### src/rtl/writeback_regfile_pkg.sv
// Shared constants for the write-back stage and register file.
// Also imported by the EX-stage forwarding logic.
package writeback_regfile_pkg;

    localparam int DATA_W_DEF = 32;
    localparam int ADDR_W_DEF = 5;
    localparam int CNT_W_DEF  = 32;
    localparam int NUM_REGS   = 32;

    localparam logic [4:0] ZERO_REG = 5'd0;

endpackage

### src/rtl/writeback_regfile_if.sv
// MEM/WB + decode read-port bundle seen by the write-back register file.
// The master side is the pipeline; the slave side is the register file.
interface writeback_regfile_if
    import writeback_regfile_pkg::*;
#(
    parameter int DATA_W = DATA_W_DEF,
    parameter int ADDR_W = ADDR_W_DEF,
    parameter int CNT_W  = CNT_W_DEF
);

    logic [DATA_W-1:0] MemReadDataOut;
    logic [DATA_W-1:0] ALUResultOut;
    logic [ADDR_W-1:0] RegRdOut;
    logic              RegWriteOut;
    logic              MemToRegOut;
    logic [ADDR_W-1:0] ReadReg1;
    logic [ADDR_W-1:0] ReadReg2;
    logic [DATA_W-1:0] ReadData1;
    logic [DATA_W-1:0] ReadData2;
    logic [DATA_W-1:0] WriteData;
    logic [CNT_W-1:0]  WriteCount;

    modport master (
        output MemReadDataOut,
        output ALUResultOut,
        output RegRdOut,
        output RegWriteOut,
        output MemToRegOut,
        output ReadReg1,
        output ReadReg2,
        input  ReadData1,
        input  ReadData2,
        input  WriteData,
        input  WriteCount
    );

    modport slave (
        input  MemReadDataOut,
        input  ALUResultOut,
        input  RegRdOut,
        input  RegWriteOut,
        input  MemToRegOut,
        input  ReadReg1,
        input  ReadReg2,
        output ReadData1,
        output ReadData2,
        output WriteData,
        output WriteCount
    );

endinterface

### src/rtl/writeback_regfile_mux.sv
// 2:1 write-back select; shared with the EX-stage forwarding unit.
module writeback_mux #(
    parameter int W = 32
) (
    input  logic         sel,
    input  logic [W-1:0] a0,
    input  logic [W-1:0] a1,
    output logic [W-1:0] y
);

    assign y = sel ? a1 : a0;

endmodule

### src/rtl/writeback_regfile.sv
// Write-back stage and architectural register file with write-first
// bypass onto the decode read ports and a retired-write counter.
module writeback_regfile
    import writeback_regfile_pkg::*;
#(
    parameter int DATA_W = DATA_W_DEF,
    parameter int ADDR_W = ADDR_W_DEF,
    parameter int CNT_W  = CNT_W_DEF
) (
    input  logic                 Clk,
    input  logic                 Reset,
    writeback_regfile_if.slave   wb
);

    localparam int NREGS = 1 << ADDR_W;
    localparam logic [ADDR_W-1:0] ZERO = ADDR_W'(ZERO_REG);

    logic [DATA_W-1:0] regs_q [NREGS];
    logic [DATA_W-1:0] regs_d [NREGS];
    logic [CNT_W-1:0]  cnt_q;
    logic [CNT_W-1:0]  cnt_d;
    logic [DATA_W-1:0] wdata;
    logic [DATA_W-1:0] rd1;
    logic [DATA_W-1:0] rd2;
    logic              commit;

    writeback_mux #(.W(DATA_W)) u_mux (
        .sel (wb.MemToRegOut),
        .a0  (wb.ALUResultOut),
        .a1  (wb.MemReadDataOut),
        .y   (wdata)
    );

    // Enable gates the address compare so an X index cannot leak in.
    assign commit = wb.RegWriteOut && (wb.RegRdOut != ZERO);

    always_comb begin
        regs_d = regs_q;
        cnt_d  = cnt_q;
        if (commit) begin
            regs_d[wb.RegRdOut] = wdata;
            cnt_d = cnt_q + CNT_W'(1);
        end
    end

    always_ff @(posedge Clk or negedge Reset) begin
        if (!Reset) begin
            for (int i = 0; i < NREGS; i++) begin
                regs_q[i] <= '0;
            end
            cnt_q <= '0;
        end else begin
            regs_q <= regs_d;
            cnt_q  <= cnt_d;
        end
    end

    always_comb begin
        rd1 = regs_q[wb.ReadReg1];
        if (commit && (wb.ReadReg1 == wb.RegRdOut)) begin
            rd1 = wdata;
        end
        if (!Reset || (wb.ReadReg1 == ZERO)) begin
            rd1 = '0;
        end
    end

    always_comb begin
        rd2 = regs_q[wb.ReadReg2];
        if (commit && (wb.ReadReg2 == wb.RegRdOut)) begin
            rd2 = wdata;
        end
        if (!Reset || (wb.ReadReg2 == ZERO)) begin
            rd2 = '0;
        end
    end

    assign wb.ReadData1  = rd1;
    assign wb.ReadData2  = rd2;
    assign wb.WriteData  = wdata;
    assign wb.WriteCount = cnt_q;

endmodule

### src/flat_wrapper.sv
// flat-port wrapper written by rule: the top's interface ports become plain ports
module writeback_regfile_flat import writeback_regfile_pkg::*;
#(
    parameter int DATA_W = DATA_W_DEF,
    parameter int ADDR_W = ADDR_W_DEF,
    parameter int CNT_W  = CNT_W_DEF
)
  (Clk, Reset, wb_MemReadDataOut, wb_ALUResultOut, wb_RegRdOut, wb_RegWriteOut, wb_MemToRegOut, wb_ReadReg1, wb_ReadReg2, wb_ReadData1, wb_ReadData2, wb_WriteData, wb_WriteCount);
  writeback_regfile_if #(.DATA_W(DATA_W), .ADDR_W(ADDR_W), .CNT_W(CNT_W)) wb_i ();
  input  logic Clk;
  input  logic Reset;
  input wire logic [$bits(wb_i.MemReadDataOut)-1:0] wb_MemReadDataOut;
  input wire logic [$bits(wb_i.ALUResultOut)-1:0] wb_ALUResultOut;
  input wire logic [$bits(wb_i.RegRdOut)-1:0] wb_RegRdOut;
  input wire logic [$bits(wb_i.RegWriteOut)-1:0] wb_RegWriteOut;
  input wire logic [$bits(wb_i.MemToRegOut)-1:0] wb_MemToRegOut;
  input wire logic [$bits(wb_i.ReadReg1)-1:0] wb_ReadReg1;
  input wire logic [$bits(wb_i.ReadReg2)-1:0] wb_ReadReg2;
  output wire logic [$bits(wb_i.ReadData1)-1:0] wb_ReadData1;
  output wire logic [$bits(wb_i.ReadData2)-1:0] wb_ReadData2;
  output wire logic [$bits(wb_i.WriteData)-1:0] wb_WriteData;
  output wire logic [$bits(wb_i.WriteCount)-1:0] wb_WriteCount;
  assign wb_i.MemReadDataOut = wb_MemReadDataOut;
  assign wb_i.ALUResultOut = wb_ALUResultOut;
  assign wb_i.RegRdOut = wb_RegRdOut;
  assign wb_i.RegWriteOut = wb_RegWriteOut;
  assign wb_i.MemToRegOut = wb_MemToRegOut;
  assign wb_i.ReadReg1 = wb_ReadReg1;
  assign wb_i.ReadReg2 = wb_ReadReg2;
  assign wb_ReadData1 = wb_i.ReadData1;
  assign wb_ReadData2 = wb_i.ReadData2;
  assign wb_WriteData = wb_i.WriteData;
  assign wb_WriteCount = wb_i.WriteCount;
  writeback_regfile #(.DATA_W(DATA_W), .ADDR_W(ADDR_W), .CNT_W(CNT_W)) u_core (.Clk(Clk), .Reset(Reset), .wb(wb_i));
endmodule
### config.mk
export PLATFORM = ihp-sg13g2
export DESIGN_NAME = writeback_regfile_flat
export DESIGN_NICKNAME = d
export VERILOG_FILES = /design/src/rtl/writeback_regfile_pkg.sv /design/src/rtl/writeback_regfile_if.sv /design/src/rtl/writeback_regfile_mux.sv /design/src/rtl/writeback_regfile.sv /design/src/flat_wrapper.sv
export SDC_FILE = /design/constraint.sdc
export NUM_CORES = 2
export LEC_CHECK = 0
export BUFFER_PORTS_ARGS = -buffer_cell sg13g2_buf_1
export CORE_MARGIN = 22
export CORE_UTILIZATION = 55
export CTS_CLUSTER_DIAMETER = 100
export CTS_CLUSTER_SIZE = 6
export DETAILED_ROUTE_END_ITERATION = 10
export PLACE_DENSITY = 0.78
export SLEW_MARGIN = 0
export SYNTH_ARGS = -nofsm -noshare
export SYNTH_HDL_FRONTEND = slang
export SYNTH_SLANG_ARGS = --single-unit
### constraint.sdc
create_clock -name Clk -period 2 [get_ports Clk]
set_input_delay 0.1 -clock Clk [delete_from_list [all_inputs] [get_ports Clk]]
set_output_delay 0.1 -clock Clk [all_outputs]
set_load 0.03 [all_outputs]
Word-level counts from Yosys, hierarchy flattened --
Cells that the tools add are included.
Word-level totals: word-level logic and storage cells 67, register bits after elaboration 1056, bits of input ports 83, output and inout port bits 128
Operators by class: reductions and logical operators 10, multiplexer cells 14, $lt $le $gt $ge 4, bitwise logic cells 3, equality and inequality tests 2, add/sub/neg operators 1
Operator list (number):
- 1024-bit bitwise mux | 1
- 32-bit binary-select mux with 5-bit select | 2
- 32-bit two-way mux | 10
- 32-bit demux with 5-bit select | 1
- 32-bit by 1-bit adder with 32-bit output (second input constant) | 1
- 6-bit >= comparator (second input constant) | 3
- 5-bit NOT with 6-bit output | 3
- 5-bit equality test | 2
- 5-bit logical NOT | 2
- 6-bit by 1-bit < comparator with 1-bit output (second input constant) | 1
- 5-bit nonzero test | 1
- 1-bit logical AND | 4
- 1-bit logical OR | 2
- 1-bit logical NOT | 1

Logic depth before layout (Yosys ltp) --
depth after elaboration 6, mapped depth 10, mapped depth without buffers 5

Hierarchy --
A second synthesis with hierarchy kept.
Second synthesis, totals: cells, all modules 4233, area total of the unflattened synthesis 103376.2 um2
By module, submodules not included:
- writeback_regfile | cells each 4197, area an instance 102610.5 um2, times used 1, sequential area each 50164.5 um2
- writeback_mux | cells each 36, area an instance 765.7 um2, times used 1, sequential area each 0.0 um2

Worst setup path after synthesis --
No wires, ideal clock.
path kind reg-to-reg, start point register u_core.cnt_q[1], in the netlist u_core.wb.WriteCount[1], end point register u_core.cnt_q[31], in the netlist u_core.wb.WriteCount[31], slack 0.583 ns, data required time 1.874 ns, arrival time 1.291 ns, period minus slack after synthesis 1.417 ns, cell stages (with the launch flop) 9, path buffers 3, library setup time 0.126 ns, cells stage by stage dfrbpq_1 -> buf_8 -> nand3_1 -> or4_1 -> buf_4 -> or4_1 -> buf_4 -> nor3_1 -> xor2_1
On the way: longest elaborated chain between the ends 1
RTL lines:
- start: declaration | RTL line writeback_regfile.sv:20 | logic [CNT_W-1:0] cnt_q;
- start signal: assignment | RTL line writeback_regfile.sv:54 | cnt_q <= cnt_d;
- 32-bit by 1-bit adder with 32-bit output | RTL line writeback_regfile.sv:42 | cnt_d = cnt_q + CNT_W'(1);
Every way passes these cells. A chain may end at the register's enable or synchronous reset.

Worst setup path after layout --
start point input wb_ReadReg1[2], end point output wb_ReadData1[11]
On the way: longest elaborated chain between the ends 6, elaborated cells between the ends (all ways) 10, classes of those cells eq/ne (1); mux (5); bitwise (1); reduce/logical (3)
RTL lines:
- start: declaration | RTL line flat_wrapper.sv:17 | input wire logic [$bits(wb_i.ReadReg1)-1:0] wb_ReadReg1;
- 5-bit NOT with 6-bit output (not written as such) | RTL line writeback_regfile.sv:59 | rd1 = regs_q[wb.ReadReg1];
- 32-bit binary-select mux with 5-bit select | RTL line writeback_regfile.sv:59
- 32-bit two-way mux (not written as such) (2 in a row) | RTL line writeback_regfile.sv:59
- 32-bit two-way mux | RTL line writeback_regfile.sv:60 | if (commit && (wb.ReadReg1 == wb.RegRdOut)) begin
- 32-bit two-way mux * | RTL line writeback_regfile.sv:63 | if (!Reset || (wb.ReadReg1 == ZERO)) begin
- end: declaration | RTL line flat_wrapper.sv:19 | output wire logic [$bits(wb_i.ReadData1)-1:0] wb_ReadData1;
Mark *: on every way between the ends. The rest lies on a longest branch, timed or not. The select of a mux whose other input is x is not followed.

==> results.json <==
{
  "period_minus_slack_ps": 2010,
  "core_area_mm2": 0.186,
  "design.die.area_mm2": 0.227,
  "wirelength_um": 304000,
  "finalSetupViolations": 2,
  "final_nets": 6573,
  "failed_checks": "max-fanout violations, negative setup slack",
  "final_cell_mix": "buf_1 (1035), dfrbpq_1 (1022), nor2_1 (769)",
  "fp.dieW_um": 477,
  "tritoncts": "done",
  "drive_above_1_share_pct": 11.1,
  "ir_drop_mv": 9.21,
  "cts-root-buf": "buf_16",
  "grt_pass1_wl_um": 427000,
  "fin_setup_tns_ps": -15.7,
  "cts_sinks": 1024,
  "p_per_area_mw_per_mm2": 575,
  "synth.top_cell.area_share_pct": 48.7,
  "syn-num-nets": 5484,
  "skew_ps": 7.02,
  "numCtsBuffers": 221,
  "worst_ep_arrival_time_ps": 1910,
  "clk_pin_slew_ps": 20,
  "ant_nets": 0,
  "final_cells": 6504,
  "synth_top_flop_cell": "dfrbpq_1",
  "fanout_violations": 1,
  "num_rows": 114,
  "portBuffers": 210,
  "clock_latency_ps": 420,
  "die_y_um": 477,
  "drtIter0Drc": 5374,
  "fin_ws_ps": -12.0,
  "yosys.area.top_type": "dfrbpq_1",
  "grt_pass1_vias": 49200,
  "layout_commonest_cell": "buf_1",
  "syn_inst": 5401,
  "syn_area_per_cell_um2": 19.1,
  "yosysWarningCount": 1,
  "max_cap_violations": 0,
  "synthTopCellsByArea": "dfrbpq_1 (49%), mux4_1 (15%), a21oi_1 (6.0%)",
  "cp-end-kind": "output port",
  "fin_crit_sh_pct": 101,
  "tightest_slew_ps": 580,
  "routedWlPerCell_um": 46.8,
  "fin_area_mm2": 0.121,
  "crit_type": "in2out",
  "ys_seq_area_share_pct": 48.7,
  "rsz0062_at_grt": "yes",
  "vias_per_cell": 8.09,
  "drc": 0,
  "start_util_pct": 55.2,
  "gr-usage-all-layers_pct": 16.6,
  "place_inst": 6261,
  "hold_viol": 0,
  "status": "finished, violations left",
  "place.gp.congestion": 0.576,
  "dpl_cell_area_mm2": 0.110,
  "cp.required_ps": 1900,
  "htreeDepth": 5,
  "post-dp-hpwl_um": 226000,
  "overflow": 0,
  "slew_viol_final": 0,
  "dr_total_vias": 52600,
  "grt_max_degree": 17,
  "hold_path_class": "in2reg",
  "maxSlewHeadroom_pct": 76.9,
  "synth_seq_cells": 1024,
  "p_leak_uw": 5.20,
  "tap_cells": 0,
  "startpoint_type": "input port",
  "crit_path_max_fanout": 8,
  "dr.pass1.iters": 5,
  "netlist_area_mm2": 0.103,
  "antenna_found_initial": 1,
  "area_delta_synth_final_pct": 17.4,
  "ios": 211,
  "ys_types": 33,
  "clk_path_buf_depth": 4,
  "fmax_ghz": 0.497
}
layout make-up:
cell class | instances | area, um2
Timing Repair Buffer | 1500 | 13800
Inverter | 63 | 348
Sequential cell | 1024 | 50200
Fill cell | 8020 | 65600
Clock buffer | 233 | 10600
Clock inverter | 3 | 25.4
Antenna cell | 1 | 5.44
Multi-Input combinational cell | 3680 | 45800
synthesized netlist by cell type, drive strengths merged (19+ instances only):
cell,n
dfrbpq,1024
nor2,771
a21oi,678
buf,634
nand2,544
o21ai,447
mux4,396
mux2,218
a22oi,102
a221oi,80
nor3,73
nand3,64
inv,63
nor2b,60
nand4,39
nor4,36
and2,35
nand2b,33
xnor2,27
a21o,19
report_power, final:
part	switching (uW)	internal (uW)	total [uW]
sequential	2500	33300	35800
clock	7350	16900	24300
combinational	4870	4500	9370
final timing paths:
check,endpoint,slack (ps),start,cells past startpoint
max in group asynchronous,u_core.regs_q[770],730,Reset,7
worst max-delay path,wb_ReadData1[11],-10,wb_ReadReg1[2],14
min in group asynchronous,u_core.regs_q[6],270,Reset,3
worst min-delay path,u_core.regs_q[772],100,wb_MemReadDataOut[4],4
worst max register to register,u_core.wb.WriteCount[29],510,u_core.wb.WriteCount[7],6
worst min register to register,u_core.wb.WriteCount[31],270,u_core.wb.WriteCount[31],1
repair_timing:
item / 4_1_cts / 5_1_grt
setup buffers: 0 / 1
endpoints found under the setup margin: 36 / 33
hold buffers: 7 / 0
resized for setup: 17 / 41
hold endpoints to repair: 10 / 0
pin swaps: 4 / 13
worst max-delay path: stages:
cell     delay [ps]
buf_1            70
buf_8           110
buf_8           110
buf_8           100
buf_8            80
buf_4           140
buf_1           140
mux4_1          200
nor3_1           60
nor4_2          160
nand2_1         120
o21ai_1         270
buf_2           170
buf_8            80
sequential cells by signal, summed over array words and instances (netlist names):
register and flops:
u_core.regs_q 992, u_core.wb.WriteCount 32
cells by family (layout without fill, tap and decap cells):
kind of cell | Yosys count | after routing | synth area share [%]
simple gates | 1698 | 1698 | 13.0
mux | 614 | 614 | 18.5
compound gates | 1326 | 1326 | 12.4
flops | 1024 | 1024 | 48.7
buf+inv | 697 | 1799 | 6.86
other cells | 0 | 1 | 0
xor+xnor | 42 | 42 | 0.592
metrics by stage:
step	setup slack [ps]	power, uW	hold WS [ps]	util, %
3_5_place_dp	-198	44600	267	58.9
2_1_floorplan	583	41100	197	-
6_report	-12.0	69500	97.5	64.8
4_1_cts	2.51	68800	7.90	64.7
5_1_grt	-41.6	70800	25.6	64.8
3_3_place_gp	-140	44100	265	58.9
per-layer routing:
metal	vias to the layer above	track usage [%]	part of all wire, %	wire (um)
Metal5	-	0.468	1.1	3490
Metal4	217	3.81	13	40800
Metal3	4294	25.4	43	130000
Metal2	25300	38.5	43	130000
Metal1	22800	-	-	-
Note: power is estimated with default switching activity, not from simulation.
